## src/rtl/active_lamps_pkg.sv

```systemverilog
// Shared mode codes, lamp count and ambient-level breakpoints for the lamp output stage.
package active_lamps_pkg;

  localparam int NLAMPS = 4;

  // One-hot mode codes from the mode decoder
  localparam logic [3:0] MODE_OFF    = 4'b0001;
  localparam logic [3:0] MODE_MANUAL = 4'b0010;
  localparam logic [3:0] MODE_DIM    = 4'b0100;
  localparam logic [3:0] MODE_CHASE  = 4'b1000;

  // Ambient-level breakpoints: each one reached turns off one more lamp.
  // The last one is a single value (15) that turns off every lamp.
  localparam logic [3:0] LVL_BP1 = 4'd4;
  localparam logic [3:0] LVL_BP2 = 4'd8;
  localparam logic [3:0] LVL_BP3 = 4'd12;
  localparam logic [3:0] LVL_BP4 = 4'd15;

endpackage

```

## src/rtl/active_lamps_level_dec.sv

```systemverilog
// Maps the ambient level to a thermometer mask of lamps that may be lit when dimming.
module active_lamps_level_dec
  import active_lamps_pkg::*;
(
  input  logic [3:0] lenght,
  output logic [3:0] level
);

  // Brighter ambient light leaves fewer lamps enabled, always dropping from the top.
  always_comb begin
    level = 4'b0000;
    if (lenght < LVL_BP1)      level = 4'b1111;
    else if (lenght < LVL_BP2) level = 4'b0111;
    else if (lenght < LVL_BP3) level = 4'b0011;
    else if (lenght < LVL_BP4) level = 4'b0001;
    else                       level = 4'b0000;
  end

endmodule

```

## src/rtl/active_lamps.sv

```systemverilog
// Lamp-control output stage: selects the lamp pattern for the current mode and registers it.
module active_lamps
  import active_lamps_pkg::*;
(
  input  logic              clk,
  input  logic              rst_n,
  input  logic [3:0]        tcode,
  input  logic [3:0]        ulight,
  input  logic [3:0]        lenght,
  output logic [NLAMPS-1:0] active_lights
);

  logic [3:0] level;
  logic [7:0] rot_wide;
  logic [3:0] rot;
  logic [3:0] next_lights;

  active_lamps_level_dec u_level_dec (
    .lenght (lenght),
    .level  (level)
  );

  // Rotate left by lenght[1:0]; doubling the pattern lets bit 3 wrap into bit 0.
  always_comb begin
    rot_wide = {ulight, ulight} << lenght[1:0];
    rot      = rot_wide[7:4];
  end

  // Mode mux; a zero or multi-hot code is treated as a fault and blanks the lamps.
  always_comb begin
    next_lights = 4'b0000;
    case (tcode)
      MODE_OFF:    next_lights = 4'b0000;
      MODE_MANUAL: next_lights = ulight;
      MODE_DIM:    next_lights = ulight & level;
      MODE_CHASE:  next_lights = rot;
      default:     next_lights = 4'b0000;
    endcase
  end

  // Output register, cleared immediately by reset.
  always_ff @(posedge clk or negedge rst_n) begin
    if (!rst_n) active_lights <= 4'b0000;
    else        active_lights <= next_lights;
  end

endmodule

```

## config.mk

```make
export PLATFORM = ihp-sg13g2
export DESIGN_NAME = active_lamps
export DESIGN_NICKNAME = d
export VERILOG_FILES = /design/src/rtl/active_lamps_pkg.sv /design/src/rtl/active_lamps_level_dec.sv /design/src/rtl/active_lamps.sv
export SDC_FILE = /design/constraint.sdc
export NUM_CORES = 1
export LEC_CHECK = 0
export ABC_AREA = 0
export BUFFER_PORTS_ARGS = -buffer_cell sg13g2_buf_4
export CORE_AREA = 20 20 83 86
export CTS_CLUSTER_DIAMETER = 100
export DETAILED_ROUTE_END_ITERATION = 10
export DIE_AREA = 0 0 103 106
export PLACE_DENSITY = 0.31
export SLEW_MARGIN = 20
export SYNTH_ARGS = -nofsm -noshare
export SYNTH_HDL_FRONTEND = slang
export SYNTH_SLANG_ARGS = --single-unit
```

## constraint.sdc

```tcl
create_clock -name clk -period 0.8 [get_ports clk]
set_input_delay 0.2 -clock clk [delete_from_list [all_inputs] [get_ports clk]]
set_output_delay 0.2 -clock clk [all_outputs]
set_load 0.005 [all_outputs]
```

## ihp-sg13g2_excerpts/config.mk

```make
# From ihp-sg13g2/config.mk (excerpt)
# A value set with ?= is a default, which the design's own settings replace.
export DONT_USE_CELLS += \
sg13g2_lgcp_1 \
sg13g2_sighold \
sg13g2_slgcp_1 \
sg13g2_dfrbp_2
export MIN_ROUTING_LAYER    ?= Metal2
export MAX_ROUTING_LAYER    ?= Metal5
```

## ihp-sg13g2_excerpts/tech.lef

```lef
# From ihp-sg13g2/lef/sg13g2_tech.lef (excerpt)
LAYER Metal1
  TYPE ROUTING ;
  DIRECTION HORIZONTAL ;
  PITCH 0.42 ;
  WIDTH 0.16 ;
END Metal1
LAYER Metal2
  TYPE ROUTING ;
  DIRECTION VERTICAL ;
  PITCH 0.48 ;
  WIDTH 0.20 ;
END Metal2
LAYER Metal3
  TYPE ROUTING ;
  DIRECTION HORIZONTAL ;
  PITCH 0.42 ;
  WIDTH 0.20 ;
END Metal3
LAYER Metal4
  TYPE ROUTING ;
  DIRECTION VERTICAL ;
  PITCH 0.48 ;
  WIDTH 0.20 ;
END Metal4
LAYER Metal5
  TYPE ROUTING ;
  DIRECTION HORIZONTAL ;
  PITCH 0.42 ;
  WIDTH 0.20 ;
END Metal5
# From ihp-sg13g2/lef/sg13g2_stdcell.lef (excerpt)
SITE CoreSite
  CLASS CORE ;
  SIZE 0.48 BY 3.78 ;
END CoreSite
```

## ihp-sg13g2_excerpts/setRC.tcl

```tcl
# From ihp-sg13g2/setRC.tcl (excerpt)
# kohm/um and pF/um, for estimates until the routed wires are extracted.
set_layer_rc -layer Metal2 -resistance 2.53519E-03 -capacitance 1.69121E-04
set_layer_rc -layer Metal3 -resistance 1.54329E-03 -capacitance 1.82832E-04
set_layer_rc -layer Metal4 -resistance 6.31424E-04 -capacitance 1.66454E-04
set_layer_rc -layer Metal5 -resistance 6.84051E-04 -capacitance 8.57431E-05
set_wire_rc -signal -resistance 2.07259E-03 -capacitance 1.73072E-04
set_wire_rc -clock -resistance 2.48603E-03 -capacitance 1.44812E-04
```

## ihp-sg13g2_excerpts/cells.lib

```liberty
/* An excerpt, not the whole library; the values are those that the flow read. Cells: for some kinds
   of gate, the type with the most instances after synthesis of the first run. Some cells of the
   worst setup path after synthesis of the first run are included. Delay tables are given for some
   arcs of that path, cut to the rows and columns near its slews and loads. Where several tables fit
   an arc's edges, the slowest sets its delay; tables that set no delay on this path are left out.
   The other tables are samples, cut to their first index points. Other cells, attributes and tables
   are omitted. */
/* ihp-sg13g2/lib/sg13g2_stdcell_typ_1p20V_25C.lib */
library (sg13g2_stdcell_typ_1p20V_25C) {
  delay_model : table_lookup;
  capacitive_load_unit (1,pf);
  leakage_power_unit : "1pW";
  time_unit : "1ns";
  voltage_unit : "1V";
  nom_temperature : 25;
  nom_voltage : 1.2;
  operating_conditions (sg13g2_stdcell_typ_1p20V_25C) {
    process : 1;
    temperature : 25;
    voltage : 1.2;
  }
  lu_table_template (TIMING_DELAY_7x7ds1) {
    variable_1 : input_net_transition;
    variable_2 : total_output_net_capacitance;
  }
  power_lut_template (passive_POWER_7x1ds1) {
    variable_1 : input_transition_time;
  }
  cell (sg13g2_a21o_1) {
    area : 12.7008;
    cell_leakage_power : 158.296;
    pin (X) {
      direction : "output";
      function : "((A1*A2)+B1)";
      max_capacitance : 0.3;
      timing () {
        related_pin : "A2";
        timing_sense : positive_unate;
        timing_type : combinational;
        when : "!B1";
        cell_fall (TIMING_DELAY_7x7ds1) {
          index_1 ("0.0186, 0.0966, 0.174");
          index_2 ("0.001, 0.0234");
          values ( \
            "0.100553, 0.165033", \
            "0.131804, 0.196942", \
            "0.153553, 0.220067" \
          );
        }
      }
    }
    pin (A1) {
      direction : "input";
      capacitance : 0.00271758;
    }
    pin (A2) {
      direction : "input";
      capacitance : 0.00280734;
    }
    pin (B1) {
      direction : "input";
      capacitance : 0.00263163;
    }
  }
  cell (sg13g2_buf_8) {
    area : 23.5872;
    pin (X) {
      direction : "output";
      function : "A";
      max_capacitance : 2.4;
      timing () {
        related_pin : "A";
        timing_sense : positive_unate;
        timing_type : combinational;
        cell_rise (TIMING_DELAY_7x7ds1) {
          index_1 ("0.0186, 0.0966");
          index_2 ("0.001, 0.1872");
          values ( \
            "0.0558704, 0.128711", \
            "0.0936785, 0.167695" \
          );
        }
      }
    }
    pin (A) {
      direction : "input";
      capacitance : 0.00856578;
    }
  }
  cell (sg13g2_dfrbpq_1) {
    area : 48.9888;
    cell_leakage_power : 510.516;
    pin (Q) {
      direction : "output";
      function : "IQ";
      max_capacitance : 0.3;
    }
    pin (CLK) {
      direction : "input";
      capacitance : 0.00276968;
      internal_power () {
        rise_power (passive_POWER_7x1ds1) {
          index_1 ("0.0186, 0.0966");
          values ( \
            "0.0110468, 0.0106605" \
          );
        }
      }
    }
    pin (D) {
      direction : "input";
      capacitance : 0.00141962;
    }
    pin (RESET_B) {
      direction : "input";
      capacitance : 0.00508666;
    }
    ff (IQ,IQN) {
      clear : "RESET_B'";
      clocked_on : "CLK";
      next_state : "D";
    }
  }
  cell (sg13g2_mux4_1) {
    area : 38.1024;
    cell_leakage_power : 464.975;
    pin (X) {
      direction : "output";
      function : "(A0*(!S0*!S1))+(A1*(S0*!S1))+(A2*(!S0*S1))+(A3*(S0*S1))";
      max_capacitance : 0.3;
      timing () {
        related_pin : "S0";
        timing_sense : negative_unate;
        timing_type : combinational;
        when : "(A2 * !A3 * S1)";
        cell_fall (TIMING_DELAY_7x7ds1) {
          index_1 ("0.0186, 0.0966");
          index_2 ("0.001, 0.0234, 0.039");
          values ( \
            "0.194835, 0.275779, 0.316005", \
            "0.234428, 0.315231, 0.355565" \
          );
        }
      }
    }
    pin (A0) {
      direction : "input";
      capacitance : 0.0027824;
    }
    pin (A1) {
      direction : "input";
      capacitance : 0.00275974;
    }
    pin (A2) {
      direction : "input";
      capacitance : 0.00278105;
    }
    pin (A3) {
      direction : "input";
      capacitance : 0.00284281;
    }
    pin (S0) {
      direction : "input";
      capacitance : 0.00824878;
    }
    pin (S1) {
      direction : "input";
      capacitance : 0.00501805;
    }
  }
  cell (sg13g2_nand2_1) {
    area : 7.2576;
    cell_leakage_power : 81.2456;
    pin (Y) {
      direction : "output";
      function : "!(A*B)";
      max_capacitance : 0.3;
    }
    pin (A) {
      direction : "input";
      capacitance : 0.00288593;
    }
    pin (B) {
      direction : "input";
      capacitance : 0.00297812;
    }
  }
}
```

---- Yosys cells after proc, flatten, opt, wreduce, memory -nomap -nowiden ----
Index checks and enable logic that the tools add are counted.
word-level totals
  bits in registers ....................... 4
  input bits .............................. 14
  output and inout port bits .............. 4
  logic and storage cells ................. 15
cells by class
  magnitude comparators ................... 4
  eq/ne operators ......................... 3
  shifts and indexed selects .............. 1
  mux-type cells .......................... 5
  bitwise gates (word level) .............. 1
operator list
  operator                                                                       number
  4-bit less-than comparator (second input constant)                             3
  4-bit 2-to-1 mux                                                               3
  4-bit case mux with 3 select lines                                             1
  8-bit by 2-bit << shifter with 8-bit output                                    1
  4-bit bitwise AND                                                              1
  4-bit by 2-bit equality test with 1-bit output (second input constant)         1
  4-bit by 3-bit equality test with 1-bit output (second input constant)         1
  4-bit equality test (second input constant)                                    1
  4-bit by 3-bit less-than comparator with 1-bit output (second input constant)  1
  1-bit 2-to-1 mux                                                               1

---- Depth between registers and ports, before layout ----
Gate-level depths: netlist of the first run.
  depth after elaboration ................. 7
  depth in mapped cells ................... 5
  gate-level depth less buffers ........... 4

---- Modules after synthesis ----
A second synthesis of the first run with hierarchy kept.
unflattened totals
  cells, all modules ...................... 33
  area total of the unflattened synthesis .. 566.1 sq um
modules (own cells, without submodules)
  module                  times used  cells each  area each (sq um)  sequential area each (sq um)
  active_lamps            1           29          535.2              196.0
  active_lamps_level_dec  1           4           30.8               0.0

---- Worst setup path after synthesis of the first run ----
No wires, ideal clock.
  path type ............................... in2reg
  start point ............................. in lenght[1]
  end point ............................... reg active_lights[0]
  library setup time ...................... 0.119 ns
  arrival ................................. 0.578 ns
  required time ........................... 0.681 ns
  slack ................................... 0.103 ns
  stages .................................. 3
  buffers on the path ..................... 1
  cells stage by stage .................... buf_8 mux4_1 a21o_1
between the ends
  cells in the longest elaborated chain, start to end .. 7
  elaborated cells between the ends (all ways) .. 11
  classes of those cells .................. order compare: 4; shift: 1; mux: 5; bitwise: 1
RTL lines
  what                                    RTL line                      source
  start: declaration                      active_lamps.sv:9             input logic [3:0] lenght,
  4-bit less-than comparator              active_lamps_level_dec.sv:15  else if (lenght < LVL_BP4) level = 4'b0001;
  1-bit 2-to-1 mux                        active_lamps_level_dec.sv:15
  4-bit 2-to-1 mux                        active_lamps_level_dec.sv:14  else if (lenght < LVL_BP3) level = 4'b0011;
  4-bit 2-to-1 mux                        active_lamps_level_dec.sv:13  else if (lenght < LVL_BP2) level = 4'b0111;
  4-bit 2-to-1 mux                        active_lamps_level_dec.sv:12  if (lenght < LVL_BP1) level = 4'b1111;
  4-bit bitwise AND                       active_lamps.sv:35            MODE_DIM: next_lights = ulight & level;
  4-bit case mux with 3 select lines (*)  active_lamps.sv:32            case (tcode)
  net next_lights[0]                      active_lamps.sv:16            logic [3:0] next_lights;
  end signal: assignment                  active_lamps.sv:44            else active_lights <= next_lights;
  end: declaration                        active_lamps.sv:10            output logic [NLAMPS-1:0] active_lights
The timed path passes the listed nets; every way through them passes the cells marked *.

---- Final worst setup path of the first run ----
  start point ............................. in tcode[2]
  end point ............................... reg active_lights[3]
between the ends
  cells in the longest elaborated chain, start to end .. 2
  elaborated cells between the ends (all ways) .. 4
  classes of those cells .................. eq/ne: 3; mux: 1
RTL lines
  what                                         RTL line            source
  start: declaration                           active_lamps.sv:7   input logic [3:0] tcode,
  4-bit equality test (tied with other cells)  active_lamps.sv:32
  4-bit case mux with 3 select lines (*)       active_lamps.sv:32
  net next_lights[3]                           active_lamps.sv:16
Marks and branches as above.

---- Cells and area after synthesis of the first run, for the excerpt's cell types ----
instances and area
  library cell     number  area (sq um)
  nand2_1          6       43.5
  dfrbpq_1         4       196.0
  mux4_1           4       152.4
  a21o_1           4       50.8
  buf_8            1       23.6
  other types (9)  13      134.3
  all cells        32      600.6

---- Worst setup path after synthesis of the first run, arc by arc ----
No wires, ideal clock.
start of the path
  path type ............................... in2reg
  input arrival ........................... 0.2000 ns
arc by arc
  library cell  arc      edges         input slew (ns)  fanout  load (pF)  cell delay (ns)  arrival at the output (ns)
  buf_8         A to X   rise to rise  0.0000           5       0.0377     0.0611           0.2611
  mux4_1        S0 to X  rise to fall  0.0313           1       0.0028     0.2076           0.4688
  a21o_1        A2 to X  fall to fall  0.0378           1       0.0014     0.1095           0.5783
end of the path
  arrival ................................. 0.5783 ns
  required time ........................... 0.6811 ns
  slack ................................... 0.1028 ns

==> qor.yml, run 1 <==
outcome: "finished clean"
worstPathMaxFanout: 3
fin_cells: 52
post-route-min-period_ns: 0.665
cts.sinks: 4
total_power_w: 0.000519
drc: 0
max_freq_mhz: 1500
std_cell_rows: 16
reg_top3: "active_lights x4"
dr_wl_metal4_um: 0
overflow: 0
grt_pass1_wl_um: 2320
fin_crit_sh_pct: 83.1
setup_slack_ns: 0.135
cpMaxStageDelayCell: "nor2b_2"
avgViaCountPerCell: 6.10
cp-start-kind: "input pin"
dp_hpwl_um: 1290
syn_nets: 46
drv_slew: 0
placed_cells: 49
cp-end-kind: "flip-flop"
combPwrFrac_pct: 22.1
wl_per_cell_um: 29.2
yosysTopAreaCellShare_pct: 32.6
p_sw_share_pct: 17.8
slew_headroom_pct: 92.2
rsz0062_at_grt: "false"
vias: 317
drt_wl_total_um: 1520
finalHoldViolations: 0
switchingPower_w: 0.0000922
power_leakage_nw: 186
crit_chain: "buf_4 -> nor2b_2 -> nand2b_2 -> o21ai_1 -> a21o_1"
cts_hold_buf: 0
wirelength_metal2_um: 843
synth.most_common_cell: "nand2_1"
worstHoldPathType: "input pin to async pin"
taps: 0
worst-path-buf-inv: 1
synth.cell_area_um2: 601
ys_ff_latch: 4
synth_cells: 32
io_pins: 18
largest_reg_flops: 4
drive_gt1_share_pct: 44.2
p_seq_share_pct: 54.4
synth_warnings: 1
fillers: 272
drt_first_pass_iters: 2
synthTopCellsByArea: "dfrbpq_1, mux4_1, a21o_1"
p_clk_share_pct: 23.4
finalCoreUtilization_pct: 22.7
ant_nets: 0
cts_resized: 0
cts_buffer_depth: 2
area_growth_pct: 42.9
antenna_found_initial: 0
core_um2: 3770
grt_pass1_vias: 349
dieHeight_um: 106
cap_violations: 0
worst_path_dominant_cell_family: "simple AND/OR/NAND/NOR gates"
synth.largest_area_cell: "dfrbpq_1"
irDropWorstVdd_mv: 1.07
critPathKind: "input pin to flip-flop"
grt_max_degree: 6
antennaDiodeCount: 0
grt.total_usage_pct: 2.09
crit_required_ns: 0.82
drv_fanout: 0
wl_metal3_um: 676
slowest_delay_ns: 0.14
die_w_um: 103
start_util_pct: 15.9
synth.distinct_cells: 14
syn_area_per_cell_um2: 18.8
place.gp.congestion: 0.519
worstPathArrival_ns: 0.68
tightest_slew_ns: 0.197
setup_viol: 0
dieArea_um2: 10900
nets: 68
numCtsBuffers: 3
dp_slack_ns: 0.000925
io_buffers: 17
h-tree-depth: 1
synth_ff_type: "dfrbpq_1"
netlist_top_cells_count: "nand2_1, a21o_1, dfrbpq_1, mux4_1, a21oi_1"
clockRootBuffer: "buf_2"
ys_seq_area_share_pct: 32.6
power_density_nw_per_um2: 604
cts_tree: "done"
drt_iter0_drc: 11
p_int_w: 0.000426
top_register: "active_lights"
cts_setup_buffers: 0
path_clk_slew_ns: 0.03
## through the flow
stage	cell area, um^2	hold WS [ns]	setup TNS [ns]
after floorplan	601	0.297	0
after global placement	831	0.392	-0.00726
after detailed placement	831	0.394	0
after CTS	858	0.251	0
after global routing	858	0.246	0
final	858	0.252	0
## layout make-up
type / count / area (um^2) / area share [%]
clock buffers: 3 / 27.2 / 3.17
inverters: 1 / 5.44 / 0.634
multi-input cells: 26 / 376 / 43.8
flip-flops and latches: 4 / 196 / 22.8
repair buffers: 18 / 254 / 29.6
## kinds of logic after synthesis
group                  Yosys count  synth area share [%]
buffers and inverters            2                  4.83
flip-flops                       4                  32.6
AND/OR/NAND/NOR                 13                  21.1
AO/OA/AOI/OAI                    9                  16.0
multiplexers                     4                  25.4
## final timing paths
| check | from | end | slack (ns) | cells after the start |
|---|---|---|---|---|
| setup / recovery | tcode[2] | active_lights[3]$_DFF_PN0_ | 0.14 | 5 |
| hold / removal | rst_n | active_lights[1]$_DFF_PN0_ | 0.25 | 1 |
| max in group asynchronous | rst_n | active_lights[3]$_DFF_PN0_ | 0.53 | 1 |
| min in group clk | ulight[0] | active_lights[0]$_DFF_PN0_ | 0.30 | 4 |
## power by group through the flow
stage / combinational (W) / clock (W) / sequential [W]
after floorplan: 0.0000526 / 0 / 0.000285
after detailed placement: 0.000115 / 0 / 0.000285
final: 0.000115 / 0.000121 / 0.000282
after CTS: 0.000116 / 0.000126 / 0.000282
after global placement: 0.000115 / 0 / 0.000285
after global routing: 0.000124 / 0.000137 / 0.000283
## cell usage in the layout, fill, tap and decap left out, drive strengths merged
cell type / n
buf: 21
nand2: 6
mux4: 4
a21o: 4
dfrbpq: 4
a21oi: 3
o21ai: 2
and2: 2
nand2b: 2
inv: 1
nor4: 1
nor2b: 1
nor2: 1
## layer usage
metal	part of all wire [%]	vias up	track usage [%]
Metal2	55	152	5.52
Metal1	-	165	-
Metal5	0	-	0
Metal3	44	0	3.19
Metal4	0	0	0
Power figures use the tool's default switching activity.
==> run 2: changes to the inputs <==
--- a/config.mk
+++ b/config.mk
@@ -11,7 +11,7 @@
 export CTS_CLUSTER_DIAMETER = 100
 export DETAILED_ROUTE_END_ITERATION = 10
 export DIE_AREA = 0 0 103 106
-export PLACE_DENSITY = 0.31
+export PLACE_DENSITY = 0.3
 export SLEW_MARGIN = 20
 export SYNTH_ARGS = -nofsm -noshare
 export SYNTH_HDL_FRONTEND = slang
==> qor.yml, run 2 (synthesized netlist as in run 1, its figures left out) <==
post-route-min-period_ns: 0.664  # -0.00101 ns
dp_hpwl_um: 1330  # +3.5%
placed_cells: 49  # unchanged
largest_reg_flops: 4  # unchanged
startpoint: "tcode[1]"
fin_cells: 52  # unchanged
grt_pass1_vias: 359  # +2.9%
avgViaCountPerCell: 5.88  # -3.5%
wl_per_cell_um: 29.1  # -0.39%
drc: 0  # unchanged
cp-start-kind: "input pin"
max_freq_mhz: 1510  # +0.15%
outcome: "finished clean"
cts_buffer_depth: 2  # unchanged
grt_max_degree: 6  # unchanged
cts_hold_buf: 0  # unchanged
power_density_nw_per_um2: 604  # about the same
drv_fanout: 0  # unchanged
cts_tree: "done"
slowest_delay_ns: 0.22  # +0.08 ns
overflow: 0  # unchanged
finalCoreUtilization_pct: 22.7  # unchanged
cts_resized: 0  # unchanged
setup_viol: 0  # unchanged
start_util_pct: 15.9  # unchanged
nets: 68  # unchanged
cts.sinks: 4  # unchanged
vias: 306  # -3.5%
irDropWorstVdd_mv: 0.679  # -36%
final_cell_mix: "buf_4, nand2_1, mux4_1, a21o_1, dfrbpq_1"
h-tree-depth: 1  # unchanged
grt.total_usage_pct: 2.04  # -0.048 points
io_pins: 18  # unchanged
path_clk_slew_ns: 0.03  # about the same
rsz0062_at_grt: "false"
core_um2: 3770  # unchanged
stdcell_area_um2: 858  # unchanged
reg_top3: "active_lights x4"
place_area_um2: 831  # unchanged
io_buffers: 17  # unchanged
top_register: "active_lights"
taps: 0  # unchanged
cp-end-kind: "flip-flop"
numCtsBuffers: 3  # unchanged
fin_crit_sh_pct: 83.0  # -0.13 points
place.gp.congestion: 0.508  # -2.1%
final_common_cell: "buf_4"
power_leakage_nw: 188  # +0.85%
antenna_found_initial: 0  # unchanged
area_growth_pct: 42.9  # unchanged
dieArea_um2: 10900  # unchanged
cap_violations: 0  # unchanged
cts_setup_buffers: 0  # unchanged
grt_pass1_wl_um: 2290  # -1.3%
drt_first_pass_iters: 3  # +1
worstHoldPathType: "input pin to async pin"
drt_wl_total_um: 1510  # -0.39%
drv_slew: 0  # unchanged
crit_chain: "buf_4 -> nor4_2 -> and2_1 -> a21o_1"
antennaDiodeCount: 0  # unchanged
drt_iter0_drc: 8  # -3
dieHeight_um: 106  # unchanged
worstPathArrival_ns: 0.68  # about the same
drive_gt1_share_pct: 44.2  # unchanged
cpMaxStageDelayCell: "nor4_2"
slew_headroom_pct: 91.6  # -0.54 points
critPathKind: "input pin to flip-flop"
crit_required_ns: 0.82  # about the same
finalHoldViolations: 0  # unchanged
ant_nets: 0  # unchanged
std_cell_rows: 16  # unchanged
tightest_slew_ns: 0.210  # +0.0136 ns
clockRootBuffer: "buf_2"
die_w_um: 103  # unchanged
worstPathMaxFanout: 4  # +1
==> run 2: cell counts in the layout (fill, tap and decap cells not counted) <==
No cell type changed its count.
==> run 2: worst max-delay path: cells and delay by family <==
| family | cells | cell delay, ns |
|---|---|---|
| AO/OA/AOI/OAI | 1 | 0.07 |
| buffers and inverters | 1 | 0.07 |
| AND/OR/NAND/NOR | 2 | 0.36 |
==> run 2: per-layer routing <==
metal   wire length [um]  vias up  track usage (%)
Metal4                 0        0                0
Metal2               797      141             5.01
Metal5                 0        -                0
Metal1                 -      165                -
Metal3               716        0             3.39
==> run 2: area by class of cell <==
cell class                      count  area (um^2)
Inverter                            1         5.44
Sequential cell                     4          196
Multi-Input combinational cell     26          376
Timing Repair Buffer               18          254
Clock buffer                        3         27.2
Fill cell                         270         2920
==> run 2: report_power, final <==
group          internal, W  switching [W]
registers         0.000281     0.00000133
logic            0.0000724      0.0000425
clock network    0.0000730      0.0000481
total             0.000426      0.0000919
==> run 2: worst paths after layout <==
check,endpoint,slack (ns),depth (start not counted)
hold / removal,active_lights[3]$_DFF_PN0_,0.25,1
min in group clk,active_lights[0]$_DFF_PN0_,0.30,4
setup / recovery,active_lights[3]$_DFF_PN0_,0.14,4
max in group asynchronous,active_lights[1]$_DFF_PN0_,0.53,1
==> run 2: metrics by stage <==
step                hold slack [ns]   TNS, ns  setup slack, ns  power, W
CTS                           0.251         0            0.130  0.000523
global route                  0.249         0           0.0912  0.000537
detailed placement            0.393  -0.00944         -0.00944  0.000401
finish                        0.252         0            0.136  0.000518
global placement              0.392   -0.0117          -0.0117  0.000399
floorplan                     0.297         0            0.103  0.000338
==> run 3: changes to the inputs <==
--- a/config.mk
+++ b/config.mk
@@ -5,7 +5,7 @@
 export SDC_FILE = /design/constraint.sdc
 export NUM_CORES = 1
 export LEC_CHECK = 0
-export ABC_AREA = 0
+export ABC_AREA = 1
 export BUFFER_PORTS_ARGS = -buffer_cell sg13g2_buf_4
 export CORE_AREA = 20 20 83 86
 export CTS_CLUSTER_DIAMETER = 100
==> qor.yml, run 3 <==
antennaDiodeCount: 0  # unchanged
dieHeight_um: 106  # unchanged
synth_xor_area_share_pct: 0  # unchanged
vias: 358  # +17%
drc: 0  # unchanged
top_layer: "Metal4"
drt_iter0_drc: 26  # +18
final_cell_mix: "nand2_1, buf_4, nand3_1"
fillers: 285  # +5.6%
antenna_found_initial: 0  # unchanged
place.gp.congestion: 0.501  # -1.4%
dp_hpwl_um: 1300  # -2.8%
cts_hold_buf: 0  # unchanged
path_clk_slew_ns: 0.03  # about the same
drive_gt1_share_pct: 39.4  # -4.8 points
grt_pass1_vias: 401  # +12%
worstPathArrival_ns: 0.69  # about the same
wl_per_cell_um: 20.8  # -28%
total_power_w: 0.000507  # -2.3%
yosys.area_share.simple_pct: 55.4  # +34 points
avgViaCountPerCell: 5.04  # -14%
cap_violations: 0  # unchanged
synth.distinct_cells: 11  # -3
grt_max_degree: 7  # +1
clockRootBuffer: "buf_2"
core_um2: 3770  # unchanged
netlist_top_cells_count: "nand2_1, nand3_1, dfrbpq_1"
synth_ff_type: "dfrbpq_1"
drt_wl_total_um: 1480  # -2.3%
synth.largest_area_cell: "dfrbpq_1"
cts_setup_buffers: 0  # unchanged
post-route-min-period_ns: 0.672  # +0.00827 ns
synth_warnings: 1  # unchanged
nets: 87  # +28%
slew_headroom_pct: 92.0  # +0.34 points
whs_ns: 0.238  # -0.0135 ns
finalHoldViolations: 0  # unchanged
cts.sinks: 4  # unchanged
syn_area_per_cell_um2: 11.6  # -38%
rsz0062_at_grt: "false"
ys_ff_latch: 4  # unchanged
cp-start-kind: "input pin"
reg_top3: "active_lights x4"
fin_crit_sh_pct: 84.0  # +1.0 points
area_growth_pct: 46.2
final_common_cell: "nand2_1"
ys_seq_area_share_pct: 33.0  # +0.40 points
synth.cell_area_um2: 593  # -1.2%
overflow: 0  # unchanged
tightest_slew_ns: 0.202  # -0.00855 ns
synth_compound_area_share_pct: 6.12  # -9.9 points
cts_tree: "done"
power_leakage_nw: 182  # -3.2%
top_register: "active_lights"
drv_slew: 0  # unchanged
h-tree-depth: 1  # unchanged
synth_cells: 51  # +59%
ant_nets: 0  # unchanged
largest_reg_flops: 4  # unchanged
io_buffers: 17  # unchanged
wl_metal3_um: 618  # -14%
grt.total_usage_pct: 2.11  # +0.067 points
critPathKind: "input pin to flip-flop"
drv_fanout: 0  # unchanged
crit_required_ns: 0.82  # about the same
synth_comb_area_leader: "simple AND/OR/NAND/NOR gates"
taps: 0  # unchanged
numCtsBuffers: 3  # unchanged
setup_viol: 0  # unchanged
max_freq_mhz: 1490  # -1.2%
cp-end-kind: "flip-flop"
yosysTopAreaCellShare_pct: 33.0  # +0.40 points
grt_pass1_wl_um: 2400  # +5.0%
cts_buffer_depth: 2  # unchanged
drt_first_pass_iters: 4  # +1
syn_nets: 65  # +41%
dieArea_um2: 10900  # unchanged
worstHoldPathType: "input pin to flip-flop"
irDropWorstVdd_mv: 0.323  # -52%
dr_wl_metal4_um: 21  # +21 um
die_w_um: 103  # unchanged
start_util_pct: 15.7  # -0.19 points
io_pins: 18  # unchanged
std_cell_rows: 16  # unchanged
outcome: "finished clean"
synthTopCellsByArea: "dfrbpq_1, nand2_1, nand3_1"
muxShareOfSynthArea_pct: 0  # -25 points
cts_resized: 0  # unchanged
power_density_nw_per_um2: 584  # -3.3%
synth.most_common_cell: "nand2_1"
worstPathMaxFanout: 4  # unchanged
wirelength_metal2_um: 839  # +5.3%
[run 3: cell count changes after synthesis, moves of 2 or more]
cell,delta
inv_2,+3
a21oi_1,-2
a21o_1,-4
nor2_2,+3
mux4_1,-4
nand2_1,+14
nand3_1,+12
and2_1,-2
[run 3: power breakdown]
group,switching (W),internal [W]
sequential,0.00000146,0.000282
clock,0.0000483,0.0000730
combinational,0.0000468,0.0000547
[run 3: stage by stage]
step | worst slack [ns] | setup TNS [ns] | instance area, um^2 | utilization (%) | instances
finish | 0.128 | 0 | 867 | 23.0 | 71
global route | 0.0687 | 0 | 867 | 23.0 | 71
CTS | 0.123 | 0 | 867 | 23.0 | 71
detailed placement | -0.0171 | -0.0432 | 840 | 22.3 | 68
global placement | -0.0419 | -0.0829 | 840 | 22.3 | 68
floorplan | 0.153 | 0 | 593 | - | 51
[run 3: worst max-delay path: stages]
cell and delay (ns):
buf_4 0.07, nor2_2 0.05, nand3_1 0.15, o21ai_1 0.10, nand2_1 0.07, nand2_1 0.04
[run 3: per-layer routing]
layer,vias to the layer above,GRT usage (%)
Metal1,212,-
Metal3,2,3.06
Metal2,144,5.79
Metal5,-,0
Metal4,0,0
[run 3: area by class of cell]
cell class | count | area, um^2 | share of cell area (%)
Multi-Input combinational cell | 42 | 365 | 42.1
Timing Repair Buffer | 17 | 247 | 28.5
Sequential cell | 4 | 196 | 22.6
Inverter | 5 | 32.7 | 3.77
Clock buffer | 3 | 27.2 | 3.14
[run 3: path summary, 6_finish.rpt]
path,start,end,cells after the start
worst min-delay path,ulight[0],active_lights[0]$_DFF_PN0_,3
min in group asynchronous,rst_n,active_lights[2]$_DFF_PN0_,1
worst max-delay path,tcode[0],active_lights[2]$_DFF_PN0_,6
max in group asynchronous,rst_n,active_lights[1]$_DFF_PN0_,1
[run 3: cells by family after synthesis]
family | count (synthesis)
AND/OR/NAND/NOR | 38
AO/OA/AOI/OAI | 4
buffers and inverters | 5
flip-flops | 4
